$ cat config.mk
export PLATFORM = ihp-sg13g2
export DESIGN_NAME = stepper_channel
export DESIGN_NICKNAME = d
export VERILOG_FILES = /design/src/rtl/stepper_pkg.sv /design/src/rtl/stepper_phase_decode.sv /design/src/rtl/stepper_channel.sv
export SDC_FILE = /design/constraint.sdc
export NUM_CORES = 1
export LEC_CHECK = 0
export BUFFER_PORTS_ARGS = -buffer_cell sg13g2_buf_2
export CORE_AREA = 20 20 83 86
export CTS_CLUSTER_SIZE = 7
export DETAILED_ROUTE_END_ITERATION = 16
export DIE_AREA = 0 0 103 106
export GPL_TIMING_DRIVEN = 1
export PLACE_DENSITY_LB_ADDON = 0.2
export REMOVE_ABC_BUFFERS = 1
export SLEW_MARGIN = 20
export SYNTH_ARGS = -nofsm -noshare
export SYNTH_HDL_FRONTEND = slang
export SYNTH_HIERARCHICAL = 1
export SYNTH_SLANG_ARGS = --single-unit
$ cat constraint.sdc
create_clock -name clk -period 1.3 [get_ports clk]
set_clock_uncertainty 0.15 [all_clocks]
set_input_delay 0.13 -clock clk [delete_from_list [all_inputs] [get_ports clk]]
set_output_delay 0.13 -clock clk [all_outputs]
set_load 0.03 [all_outputs]
$ cat src/rtl/stepper_pkg.sv
// Shared constants and types for the stepper phase sequencer.
// Used by stepper_channel and stepper_phase_decode.
package stepper_pkg;

  localparam logic [3:0] STEP_RESET_POS = 4'd2;

  localparam logic [3:0] STEP_INC_FULL = 4'd4;
  localparam logic [3:0] STEP_INC_HALF = 4'd2;
  localparam logic [3:0] STEP_INC_QTR  = 4'd1;

  localparam logic [3:0] MS_FULL = 4'd1;
  localparam logic [3:0] MS_HALF = 4'd2;
  localparam logic [3:0] MS_QTR  = 4'd4;

  // {p1_I0, p1_I1, p1_phase, p2_I0, p2_I1, p2_phase}
  typedef logic [5:0] phase_word_t;

  // Unrecognised selector codes fall back to full stepping.
  function automatic logic [3:0] step_increment(input logic [3:0] microstep);
    case (microstep)
      MS_HALF: step_increment = STEP_INC_HALF;
      MS_QTR:  step_increment = STEP_INC_QTR;
      default: step_increment = STEP_INC_FULL;
    endcase
  endfunction

endpackage

$ cat src/rtl/stepper_phase_decode.sv
// Combinational map from quarter-step table position to the six phase lines.
// STEPPER_CHANNEL_MODIFIED_EN lets modified_mode drive I0 at positions 2/6/10/14.
module stepper_phase_decode
  import stepper_pkg::*;
(
  input  logic [3:0]  pos,
  input  logic        modified_mode,
  output phase_word_t word
);

  logic m;

`ifdef STEPPER_CHANNEL_MODIFIED_EN
  assign m = modified_mode;
`else
  logic unused_mode;
  assign unused_mode = modified_mode;
  assign m           = 1'b0;
`endif

  // NOTE: full case with a default keeps this purely combinational; a missing
  // branch in always_comb would infer a latch on word.
  always_comb begin
    word = 6'b000000;
    case (pos)
      4'd0:    word = 6'b110001;
      4'd1:    word = 6'b011001;
      4'd2:    word = {m, 2'b01, m, 2'b01};
      4'd3:    word = 6'b001011;
      4'd4:    word = 6'b001110;
      4'd5:    word = 6'b001010;
      4'd6:    word = {m, 2'b01, m, 2'b00};
      4'd7:    word = 6'b011000;
      4'd8:    word = 6'b110000;
      4'd9:    word = 6'b010000;
      4'd10:   word = {m, 2'b00, m, 2'b00};
      4'd11:   word = 6'b000010;
      4'd12:   word = 6'b000110;
      4'd13:   word = 6'b000011;
      4'd14:   word = {m, 2'b00, m, 2'b01};
      4'd15:   word = 6'b010001;
      default: word = 6'b000000;
    endcase
  end

endmodule

$ cat src/rtl/stepper_channel.sv
// Single-axis stepper phase sequencer: synchronises step pulses and walks a
// 16-position quarter-step table. Optional feature: STEPPER_CHANNEL_MODIFIED_EN.
module stepper_channel
  import stepper_pkg::*;
(
  input  logic       clk,
  input  logic       rst,
  input  logic       step,
  input  logic       dir,
  input  logic [3:0] microstep,
  input  logic       modified_mode,
  output logic       phase1_I0,
  output logic       phase1_I1,
  output logic       phase1_phase,
  output logic       phase2_I0,
  output logic       phase2_I1,
  output logic       phase2_phase
);

  logic        s1, s2, s3;
  logic        step_edge;
  logic [3:0]  pos, pos_next, decode_pos;
  phase_word_t word_next, word_q;

  assign step_edge = s2 & ~s3;

  always_comb begin
    pos_next = pos;
    if (step_edge)
      pos_next = dir ? pos + step_increment(microstep)
                     : pos - step_increment(microstep);
  end

  // The output register tracks the next position so pos and outputs move on
  // the same edge; under reset it shows the home word for the live mode bit.
  assign decode_pos = rst ? STEP_RESET_POS : pos_next;

  stepper_phase_decode u_decode (
    .pos           (decode_pos),
    .modified_mode (modified_mode),
    .word          (word_next)
  );

  // NOTE: non-blocking assignments so every flop samples pre-edge values;
  // blocking here would collapse the synchroniser chain into one stage.
  always_ff @(posedge clk) begin
    if (rst) begin
      s1  <= 1'b0;
      s2  <= 1'b0;
      s3  <= 1'b0;
      pos <= STEP_RESET_POS;
    end else begin
      s1  <= step;
      s2  <= s1;
      s3  <= s2;
      pos <= pos_next;
    end
    word_q <= word_next;
  end

  assign {phase1_I0, phase1_I1, phase1_phase,
          phase2_I0, phase2_I1, phase2_phase} = word_q;

endmodule

==> Word-level counts from Yosys, hierarchy flattened <==
Cells that the tools add are included.
{ "op_classes": {"addsub": 2, "eq_ne": 17, "n_mux": 6, "bitwise_logic": 2, "n_reduce_logical": 1} }
{ "op_table": {"columns": ["op", "count"], "rows": [
  ["6-bit case mux with 16 select lines", 1],
  ["4-bit equality test, second input constant", 8],
  ["4-bit by 3-bit equality test with 1-bit output, second input constant", 5],
  ["4-bit 2-to-1 mux", 4],
  ["4-bit by 2-bit equality test with 1-bit output, second input constant", 3],
  ["3-bit case mux with 2 select lines", 1],
  ["4-bit adder", 1],
  ["4-bit by 1-bit equality test with 1-bit output, second input constant", 1],
  ["4-bit zero test", 1],
  ["4-bit subtractor", 1],
  ["1-bit bitwise AND", 1],
  ["1-bit NOT", 1]
]} }
{ "word_totals": {"regBits": 13, "inputBits": 9, "output_inout_bits": 6, "elab_cells": 33} }

==> Logic depth before layout (Yosys ltp) <==
Gate-level depths: netlist of run 1.
{ "depth": {"depth_word": 9, "mapped_depth": 7, "depth_no_buf": 7} }

==> By module <==
The synthesis of run 1 kept the hierarchy.
{ "by_module_without_submodules": {"columns": ["mod", "instances", "cells_each", "area_each_um2", "seq_area_each_um2"], "rows": [
  ["stepper_channel", 1, 60, 1105.0, 636.9],
  ["stepper_phase_decode", 1, 12, 112.5, 0.0]
]} }

==> Worst setup path before layout of run 1 <==
OpenSTA, ideal clock, no wires.
{ "synth_path": {"path_type": "register to register", "start": "register pos[0]", "end": "register word_q[0]", "setup_ns": 0.128, "arrival_ns": 1.116, "t_required_ns": 1.022, "slack_ns": -0.094, "stages_incl_launch_ff": 8, "n_path_buf": 0, "synth_period_minus_slack_ns": 1.394, "path_cell_list": "dfrbpq_1 -> or2_1 -> and3_1 -> o21ai_1 -> a21o_1 -> nand4_1 -> or2_1 -> o21ai_1"} }
{ "synth_via": {"elab_chain_len": 6, "elab_cells_between_ends": 22, "classes_between": "add/sub: 2; eq/ne: 15; mux: 4; reduce/logical: 1"} }
{ "synth_rtl": {"columns": ["element", "line", "text"], "rows": [
  ["start: declaration", "stepper_channel.sv:22", "logic [3:0] pos, pos_next, decode_pos;"],
  ["start signal: assignment", "stepper_channel.sv:56", "pos <= pos_next;"],
  ["4-bit subtractor or 4-bit adder (tied branches)", "stepper_channel.sv:31, stepper_channel.sv:30", null],
  ["4-bit 2-to-1 mux (*)", "stepper_channel.sv:30", "pos_next = dir ? pos + step_increment(microstep)"],
  ["4-bit 2-to-1 mux (*)", "stepper_channel.sv:29", "if (step_edge)"],
  ["4-bit 2-to-1 mux (*)", null, null],
  ["named net decode_pos[2]", "stepper_channel.sv:22", null],
  ["4-bit equality test (tied with other cells)", "stepper_phase_decode.sv:25", "case (pos)"],
  ["6-bit case mux with 16 select lines (*)", "stepper_phase_decode.sv:25", null],
  ["named net word_next[0]", "stepper_channel.sv:23", "phase_word_t word_next, word_q;"],
  ["end signal: assignment", "stepper_channel.sv:58", "word_q <= word_next;"],
  ["end: declaration", "stepper_channel.sv:23", null]
]} }
The timed path passes the listed nets; every way through them passes the cells marked *.
A chain may end at the register's enable or synchronous reset.

==> Final worst setup path of run 1 <==
Ends and elaborated chain as after synthesis.

==> impl_metrics.py, run 1 <==
metrics = {
    "clocking": {
        "cts.path.max_buffers": 2,
        "cts_tree": "built",
        "insertion_delay_ns": 0.18,
        "cts_max_level": 1,
        "cts.sinks": 13,
        "clk_pin_slew_worst_paths_ns": 0.08,
        "cts_buffers": 3,
        "cts_root_buf": "buf_2",
    },
    "sta": {
        "rsz0062_at_grt": "true",
        "slew_headroom_pct": 93.1,
        "fmax_ghz": 0.717,
        "finalCritPeriodShare_pct": 107,
        "setup_violations": 6,
        "tns_ns": -0.460,
        "hold_viol": 0,
        "worst_slack_ns": -0.0956,
        "period_needed_ns": 1.40,
        "drv_slew": 0,
        "drv_fanout": 0,
        "tightest_slew_ns": 0.174,
    },
    "placement": {
        "gp_congestion": 0.492,
        "place_area_um2": 1570,
        "hpwl_um": 1720,
        "dp_cells": 113,
        "io_buffers": 13,
    },
    "critical_path": {
        "worst_ep_required_time_ns": 1.20,
        "regToRegEndpoint": "word_q[0]",
        "path_class": "flop to flop",
        "ff2ff_path_depth": 9,
        "arrival_ns": 1.29,
        "critPathMaxFanout": 8,
        "cp_slowest_cell": "dfrbpq_2",
        "rrSetupSlack_ns": -0.1,
        "r2r_start": "pos[0]",
        "max_stage_delay_ns": 0.22,
        "cp_cell_sequence": "or2_1 > and3_1 > o21ai_1 > buf_2 > a21o_1 > nand4_1 > buf_4 > or2_1 > o21ai_1",
        "critPathCaptureType": "flop",
        "critPathBufInv": 2,
        "cp-start-kind": "flop",
        "cp_top_family": "simple AND/OR/NAND/NOR gates",
    },
    "power_and_ir_drop": {
        "seqPwrFrac_pct": 71.9,
        "switching_share_pct": 17.1,
        "power_leakage_nw": 138,
        "power_switching_mw": 0.129,
        "power_mw": 0.756,
        "p_per_area_nw_per_um2": 454,
        "p_comb_share_pct": 10.6,
        "ir_worst_vdd_v": 0.00594,
        "p_int_mw": 0.627,
        "pwr-share-clk_pct": 17.5,
    },
    "global_routing": {
        "metal3_usage_pct": 3.82,
        "gr-usage-all-layers_pct": 3.02,
        "grt_use_metal2_pct": 9.10,
        "grt-busiest-layer": "Metal2",
        "grt_pass1_vias": 619,
        "antenna_found_initial": 0,
        "grt_pass1_wl_um": 3650,
        "use_metal4_pct": 0,
        "grt_max_degree": 9,
        "overflow": 0,
    },
    "route": {
        "via_per_inst": 5.04,
        "drt_iter0_markers": 36,
        "dr.pass1.iters": 4,
        "finalWirelength_um": 2200,
        "antenna_left": 0,
        "wl_per_cell_um": 18.2,
        "remaining_drc_errors": 0,
        "vias": 610,
    },
    "die": {
        "rows": 16,
        "pin_count": 15,
        "core-area_um2": 3770,
        "die_w_um": 103,
        "dieArea_um2": 10900,
        "tap_cells": 0,
        "initial_core_util_pct": 32.3,
        "die_h_um": 106,
    },
    "final_layout": {
        "layout.cells.non_filler": 121,
        "final_nets": 131,
        "drive_above_1_share_pct": 26.4,
        "area_growth_pct": 36.7,
        "antenna_cells": 0,
        "stdcell_area_um2": 1660,
    },
    "logic_synthesis": {
        "syn_area_um2": 1220,
        "yosysUniqueCellTypes": 26,
        "yosys_warnings": 4,
        "syn_area_per_cell_um2": 16.9,
        "ys.flop_type": "dfrbpq_1",
        "seq_area_frac_synth_pct": 52.3,
        "netlist_instances": 72,
        "synth_seq_cells": 13,
        "netlist_top_cells_area": "dfrbpq_1 (52%), nor2b_1 (4.5%), nand2b_1 (3.7%), nand3_1 (3.7%), o21ai_1 (3.7%)",
        "synth_top_area_share_pct": 52.3,
        "yosysTopAreaCell": "dfrbpq_1",
    },
    "min_path": {
        "whs_path_depth": 3,
        "hp-class": "input port to flop",
        "worstHoldStart": "rst",
        "hold_end": "s2",
    },
    "run_status": {
        "status": "finished, violations left",
        "violations": "negative setup slack",
    },
    "run": {
        "drv_cap": 0,
    },
}
## worst register-to-register path, stage by stage (launching register included)
cell and delay (ns):
dfrbpq_2 0.22, or2_1 0.10, and3_1 0.08, o21ai_1 0.13
buf_2 0.12, a21o_1 0.07, nand4_1 0.12, buf_4 0.13
or2_1 0.11, o21ai_1 0.04
## per-layer routing
layer	share of wire, %	up-vias	routed length (um)
Metal2	59	262	1310
Metal4	0.96	0	21
Metal5	0	-	0
Metal1	-	340	-
Metal3	40	8	869
## flip-flops by register name, indices dropped and copies added (netlist names)
name and count:
s1 1, word_q 6, pos 4, s3 1
s2 1
## cell usage in the layout, fill, tap and decap left out, types with 4 or more instances in the layout
cell type / netlist / final
buf_2: 0 / 19
buf_1: 0 / 14
tiehi: 1 / 13
dfrbpq_1: 13 / 11
nor2b_1: 6 / 6
nand2b_1: 5 / 5
o21ai_1: 5 / 5
nand3_1: 5 / 5
nand2_1: 6 / 5
nor2_1: 4 / 4
## power by group through the flow
stage	clock network (mW)	logic [mW]	registers (mW)
after CTS	0.139	0.0788	0.542
after global routing	0.153	0.0889	0.542
after detailed placement	0	0.0733	0.554
after global placement	0	0.0717	0.554
after floorplan	0	0.0346	0.559
final	0.132	0.0799	0.544
## cell families after synthesis
group                  after synthesis  synth area share (%)
AO/OA/AOI/OAI                        9                  7.45
other                                1                 0.596
buffers and inverters                2                 0.894
AND/OR/NAND/NOR                     42                  32.5
flip-flops                          13                  52.3
multiplexers                         1                  1.49
XOR/XNOR                             4                  4.77
## timing repair
item	in CTS	in global routing
gates resized for setup	3	4
pin swaps	5	6
cloned	0	0
setup buffers	3	1
hold buffers	1	0
hold endpoints to repair	1	0
endpoints found under the setup margin	7	7
## layout make-up
| type | instances | area (um^2) |
|---|---|---|
| timing repair buffer | 33 | 301 |
| inverter | 2 | 10.9 |
| multi-input combinational | 56 | 584 |
| clock buffer | 3 | 27.2 |
| fill | 239 | 2110 |
| tie | 13 | 94.3 |
| clock inverter | 1 | 5.44 |
| sequential | 13 | 640 |
## worst max path at each step
stage          cells past startpoint         to          from
6_report                           9  word_q[0]        pos[0]
5_1_grt                            9  word_q[2]        pos[0]
4_1_cts                            9  word_q[0]        pos[0]
3_5_place_dp                      10  word_q[3]  microstep[2]
3_3_place_gp                      10  word_q[0]  microstep[1]
2_1_floorplan                      7  word_q[0]        pos[0]
## through the flow
stage / hold WS [ns] / worst slack (ns) / utilization (%)
detailed placement: 0.102 / -0.122 / 41.5
CTS: 0.0856 / -0.0881 / 43.8
floorplan: 0.0328 / -0.0940 / -
finish: 0.0879 / -0.0956 / 44.1
global placement: 0.0976 / -0.107 / 41.5
global route: 0.103 / -0.174 / 44.1
## synthesized netlist by cell type, types with 2 or more instances
master,n
dfrbpq_1,13
nand2_1,6
nor2b_1,6
nand2b_1,5
nand3_1,5
o21ai_1,5
nor2_1,4
a21oi_1,2
inv_1,2
nand3b_1,2
nand4_1,2
nor2_2,2
nor3_1,2
or2_1,2
xnor2_1,2
xor2_1,2
(Power assumes the default switching activity.)
==> inputs of run 2 (changes only) <==
- ABC_AREA: not set -> 1
- RECOVER_POWER: not set -> 25
- clock period: 1.3 -> 1.4 ns (I/O delays scaled with it)
==> run 2 against run 1 <==
  * The flow now finishes without violations
  * Largest power group unchanged
  * Wire length shrank 19%
  * Critical path type unchanged
  * Non-clock buffer count is 10 lower
  * Clock power is 11% lower
==> impl_metrics.py, run 2 <==
metrics = {
    "run_status": {
        "status": "completed",
    },
    "power_and_ir_drop": {
        "p_int_mw": 0.587,
        "pwr-share-clk_pct": 16.6,
        "power_switching_mw": 0.116,
        "seqPwrFrac_pct": 72.6,
        "p_per_area_nw_per_um2": 450,
        "power_leakage_nw": 141,
        "ir_worst_vdd_v": 0.00288,
        "p_comb_share_pct": 10.8,
        "switching_share_pct": 16.5,
    },
    "route": {
        "wl_per_cell_um": 16.0,
        "dr.pass1.iters": 4,
        "metal4_length_um": 0,
        "metal3_length_um": 696,
        "drt_iter0_markers": 41,
        "antenna_left": 0,
        "finalWirelength_um": 1790,
        "via_per_inst": 4.51,
        "vias": 505,
        "remaining_drc_errors": 0,
        "top_layer_used": "Metal3",
        "wl_metal2_um": 1090,
    },
    "logic_synthesis": {
        "syn_area_um2": 1200,
        "synth_top_area_share_pct": 53.1,
        "netlist_instances": 73,
        "yosys_warnings": 4,
        "synth_seq_cells": 13,
        "yosysUniqueCellTypes": 23,
        "netlist_top_cells_area": "dfrbpq_1 (53%), nand2_2 (6.4%), inv_1 (4.1%), nor2_1 (3.6%), a21oi_1 (3.0%)",
        "syn_area_per_cell_um2": 16.4,
        "seq_area_frac_synth_pct": 53.1,
        "ys.flop_type": "dfrbpq_1",
        "yosysMostFrequentCell": "dfrbpq_1",
        "yosysTopAreaCell": "dfrbpq_1",
        "ys_top_cells_by_count": "dfrbpq_1 (13), inv_1 (9), nand2_2 (7), nor2_1 (6)",
    },
    "final_layout": {
        "mostFrequentLayoutCells": "buf_2 (14), dfrbpq_1 (13), tiehi (13)",
        "top_register": "word_q",
        "final_nets": 122,
        "final_common_cell": "buf_2",
        "reg_top3": "word_q (6), pos (4)",
        "antenna_cells": 0,
        "drive_above_1_share_pct": 31.3,
        "stdcell_area_um2": 1560,
        "fin_util_pct": 41.4,
        "largest_reg_flops": 6,
        "area_growth_pct": 30.4,
    },
    "die": {
        "pin_count": 15,
        "core-area_um2": 3770,
        "tap_cells": 0,
        "die_w_um": 103,
        "initial_core_util_pct": 31.8,
        "rows": 16,
        "dieArea_um2": 10900,
        "die_h_um": 106,
    },
    "critical_path": {
        "worst_ep_required_time_ns": 1.31,
        "cp-start-kind": "flop",
        "arrival_ns": 1.17,
        "path_class": "flop to flop",
        "critPathCaptureType": "flop",
        "critPathMaxFanout": 3,
    },
    "clocking": {
        "cts.path.max_buffers": 2,
        "cts_tree": "built",
        "cts.sinks": 13,
        "cts_root_buf": "buf_2",
        "cts_max_level": 1,
        "insertion_delay_ns": 0.17,
        "cts_setup_buffers": 0,
        "cts_buffers": 3,
        "clk_pin_slew_worst_paths_ns": 0.07,
    },
    "sta": {
        "finalCritPeriodShare_pct": 89.6,
        "slew_headroom_pct": 92.5,
        "rsz0062_at_grt": "false",
        "period_needed_ns": 1.25,
        "drv_slew": 0,
        "holdWs_ns": 0.126,
        "setup_violations": 0,
        "tns_ns": 0,
        "hold_viol": 0,
        "tightest_slew_ns": 0.188,
        "drv_fanout": 0,
        "fmax_ghz": 0.797,
    },
    "run": {
        "drv_cap": 0,
    },
    "placement": {
        "io_buffers": 13,
        "hpwl_um": 1490,
        "place_area_um2": 1480,
        "gp_congestion": 0.479,
    },
    "global_routing": {
        "grt_pass1_wl_um": 3050,
        "antenna_found_initial": 0,
        "overflow": 0,
        "grt_pass1_vias": 536,
        "gr-usage-all-layers_pct": 2.62,
        "grt_max_degree": 8,
    },
    "min_path": {
        "hp-class": "flop to flop",
    },
}
run 2: changes by cell type after synthesis, sizes merged, moves of 2 or more:
cell / delta
a21oi: +4
nor2: +3
inv: +9
nand2b: -3
nand3b: -2
nand4: -2
or2: -3
nand2: +4
run 2: path summary, 6_finish.rpt:
path,depth (start not counted),slack (ns),end,start
setup / recovery,9,0.15,word_q[4],pos[1]
hold / removal,1,0.13,s2,s1
setup reg to reg,9,0.15,word_q[4],pos[1]
hold reg to reg,1,0.13,s2,s1
run 2: layout make-up:
class	count	area, um^2
Clock buffer	3	27.2
Clock inverter	1	5.44
Fill cell	253	2210
Inverter	11	67.1
Multi-Input combinational cell	48	495
Sequential cell	13	637
Tie cell	13	94.3
Timing Repair Buffer	23	238
run 2: what timing repair did:
item                                    CTS  global route
endpoints found under the setup margin    0             1
endpoints found under the hold margin     3             0
gates resized for setup                   0             1
hold buffers                              3             0
run 2: cells by family (layout without fill, tap and decap cells):
family | count (synthesis) | after routing | share of synthesized area [%]
AND/OR/NAND/NOR | 34 | 34 | 27.5
flip-flops | 13 | 13 | 53.1
AO/OA/AOI/OAI | 11 | 11 | 9.53
buffers and inverters | 11 | 38 | 5.60
XOR/XNOR | 3 | 3 | 3.63
other | 1 | 13 | 0.605
run 2: through the flow:
step	cells	total power, mW	worst slack (ns)
after floorplan	85	0.566	0.0511
after global placement	105	0.591	-0.0206
after detailed placement	105	0.592	-0.0343
after CTS	112	0.710	0.135
after global routing	112	0.730	0.0112
final	112	0.703	0.146
run 2: power groups by stage:
stage	Sequential (mW)	Clock (mW)	Combinational, mW
after floorplan	0.528	0	0.0381
after global placement	0.520	0	0.0711
after detailed placement	0.520	0	0.0720
after CTS	0.510	0.123	0.0774
after global routing	0.509	0.135	0.0847
final	0.510	0.117	0.0761
run 2: critical path: stages, from the launching register on:
cell	delay (ns)
dfrbpq_1	0.20
inv_1	0.05
nand3_1	0.12
nor2b_1	0.11
xnor2_1	0.09
o21ai_1	0.14
buf_2	0.13
nor2_2	0.05
inv_1	0.05
o21ai_1	0.05
run 2: layer usage:
metal | up-vias | GRT usage (%)
Metal1 | 304 | -
Metal2 | 201 | 7.63
Metal3 | 0 | 3.49
Metal4 | 0 | 0
Metal5 | - | 0
==> inputs of run 3 (changes only) <==
- CELL_PAD_IN_SITES_DETAIL_PLACEMENT: not set -> 0
- CELL_PAD_IN_SITES_GLOBAL_PLACEMENT: not set -> 2
- CTS_CLUSTER_DIAMETER: not set -> 150
==> run 3 against run 2 <==
  * Largest power group unchanged
  * Sequential share of layout area fell by 0.42 points
  * Final cell count rose by 0.89%
  * Global-route usage is 0.087 points higher
  * Critical endpoint unchanged
  * Critical path type unchanged
==> impl_metrics.py, run 3 (synthesis results as in run 2) <==
metrics = {
    "final_layout": {
        "antenna_cells": 0,
        "top_register": "word_q",
        "largest_reg_flops": 6,
        "stdcell_area_um2": 1580,
        "mostFrequentLayoutCells": "buf_2 (14), dfrbpq_1 (13), tiehi (13)",
        "reg_top3": "word_q (6), pos (4)",
        "drive_above_1_share_pct": 33.6,
        "area_growth_pct": 31.8,
        "final_common_cell": "buf_2",
        "final_nets": 123,
    },
    "placement": {
        "hpwl_um": 1570,
        "place_area_um2": 1490,
        "io_buffers": 13,
        "gp_congestion": 0.494,
    },
    "clocking": {
        "cts.path.max_buffers": 2,
        "cts_buffers": 3,
        "cts_setup_buffers": 0,
        "cts_root_buf": "buf_2",
        "cts.sinks": 13,
        "cts_tree": "built",
        "clk_pin_slew_worst_paths_ns": 0.07,
        "cts_max_level": 1,
        "insertion_delay_ns": 0.17,
    },
    "critical_path": {
        "ff2ff_path_depth": 9,
        "arrival_ns": 1.16,
        "cp_cell_sequence": "inv_2 > nand3_1 > nor2b_2 > xnor2_1 > o21ai_1 > buf_2 > nor2_2 > inv_1 > o21ai_1",
        "critPathCaptureType": "flop",
        "r2r_start": "pos[1]",
        "cp_slowest_cell": "dfrbpq_1",
        "path_class": "flop to flop",
        "path_common_cell": "o21ai_1",
        "worst_ep_required_time_ns": 1.31,
        "critPathMaxFanout": 3,
        "rrSetupSlack_ns": 0.15,
        "regToRegEndpoint": "word_q[4]",
        "max_stage_delay_ns": 0.20,
        "cp-start-kind": "flop",
    },
    "power_and_ir_drop": {
        "p_per_area_nw_per_um2": 447,
        "ir_worst_vdd_v": 0.00531,
        "power_leakage_nw": 142,
    },
    "route": {
        "antenna_left": 0,
        "wl_metal2_um": 1070,
        "via_per_inst": 4.58,
        "metal3_length_um": 773,
        "dr.pass1.iters": 4,
        "finalWirelength_um": 1860,
        "remaining_drc_errors": 0,
        "wl_per_cell_um": 16.4,
        "metal4_length_um": 13,
        "drt_iter0_markers": 6,
        "vias": 517,
    },
    "die": {
        "pin_count": 15,
        "initial_core_util_pct": 31.8,
        "core-area_um2": 3770,
        "tap_cells": 0,
        "die_h_um": 106,
        "dieArea_um2": 10900,
        "rows": 16,
        "die_w_um": 103,
    },
    "sta": {
        "drv_slew": 0,
        "rsz0062_at_grt": "false",
        "tns_ns": 0,
        "tightest_slew_ns": 0.154,
        "period_needed_ns": 1.25,
        "fmax_ghz": 0.799,
        "drv_fanout": 0,
        "setup_violations": 0,
        "hold_viol": 0,
        "finalCritPeriodShare_pct": 89.4,
        "slew_headroom_pct": 93.9,
    },
    "min_path": {
        "whs_path_depth": 1,
        "hold_end": "s2",
        "hp-class": "flop to flop",
        "worstHoldStart": "s1",
    },
    "global_routing": {
        "grt_max_degree": 8,
        "gr-usage-all-layers_pct": 2.71,
        "grt_pass1_vias": 590,
        "overflow": 0,
        "grt_pass1_wl_um": 3140,
        "antenna_found_initial": 0,
    },
    "run_status": {
        "status": "completed",
    },
    "run": {
        "drv_cap": 0,
    },
}
-- run 3: per-stage QoR --
stage | std cells | hold WS [ns] | total power [mW] | setup slack, ns | utilization, %
6_report | 113 | 0.123 | 0.706 | 0.149 | 41.9
5_1_grt | 113 | 0.130 | 0.733 | 0.00322 | 41.9
2_1_floorplan | 85 | 0.0428 | 0.566 | 0.0511 | -
3_3_place_gp | 106 | 0.0979 | 0.593 | -0.0475 | 39.4
4_1_cts | 113 | 0.125 | 0.712 | 0.115 | 41.6
3_5_place_dp | 106 | 0.105 | 0.594 | -0.0405 | 39.4
-- run 3: timing repair --
action                                  CTS  global route
hold buffers                              3             0
endpoints found under the hold margin     3             0
endpoints found under the setup margin    0             1
resized for setup                         0             4
-- run 3: worst max-delay path: cells and delay by family (launching register included) --
| family | cells | cell delay [ns] |
|---|---|---|
| AOI/OAI and AO/OA | 2 | 0.22 |
| xor gates and xnor gates | 1 | 0.09 |
| DFF | 1 | 0.20 |
| buffers and inverters | 3 | 0.21 |
| and+or+nand+nor | 3 | 0.26 |
-- run 3: area by class of cell --
cell class | count | area [um^2]
flip-flops and latches | 13 | 637
tie cells | 13 | 94.3
inverters | 11 | 68.9
repair buffers | 24 | 245
multi-input cells | 48 | 503
clock buffers | 3 | 27.2
fillers | 250 | 2190
clock inverters | 1 | 5.44
-- run 3: worst max-delay path by stage --
stage	slack (ns)	startpoint	end
finish	0.15	pos[1]	word_q[4]
global route	0.003	pos[1]	word_q[4]
global placement	-0.05	microstep[1]	word_q[5]
floorplan	0.05	microstep[3]	word_q[0]
detailed placement	-0.04	microstep[1]	word_q[4]
CTS	0.12	pos[1]	word_q[4]
-- run 3: routing by layer --
metal   track usage (%)  vias up  part of all wire, %
Metal4                0        0                 0.70
Metal1                -      304                    -
Metal3             3.95        3                   42
Metal2             7.40      210                   58
Metal5                0        -                    0
-- run 3: power by group --
part | switching [mW] | internal (mW)
Combinational | 0.0426 | 0.0351
Clock | 0.0725 | 0.0452
Sequential | 0.00325 | 0.507
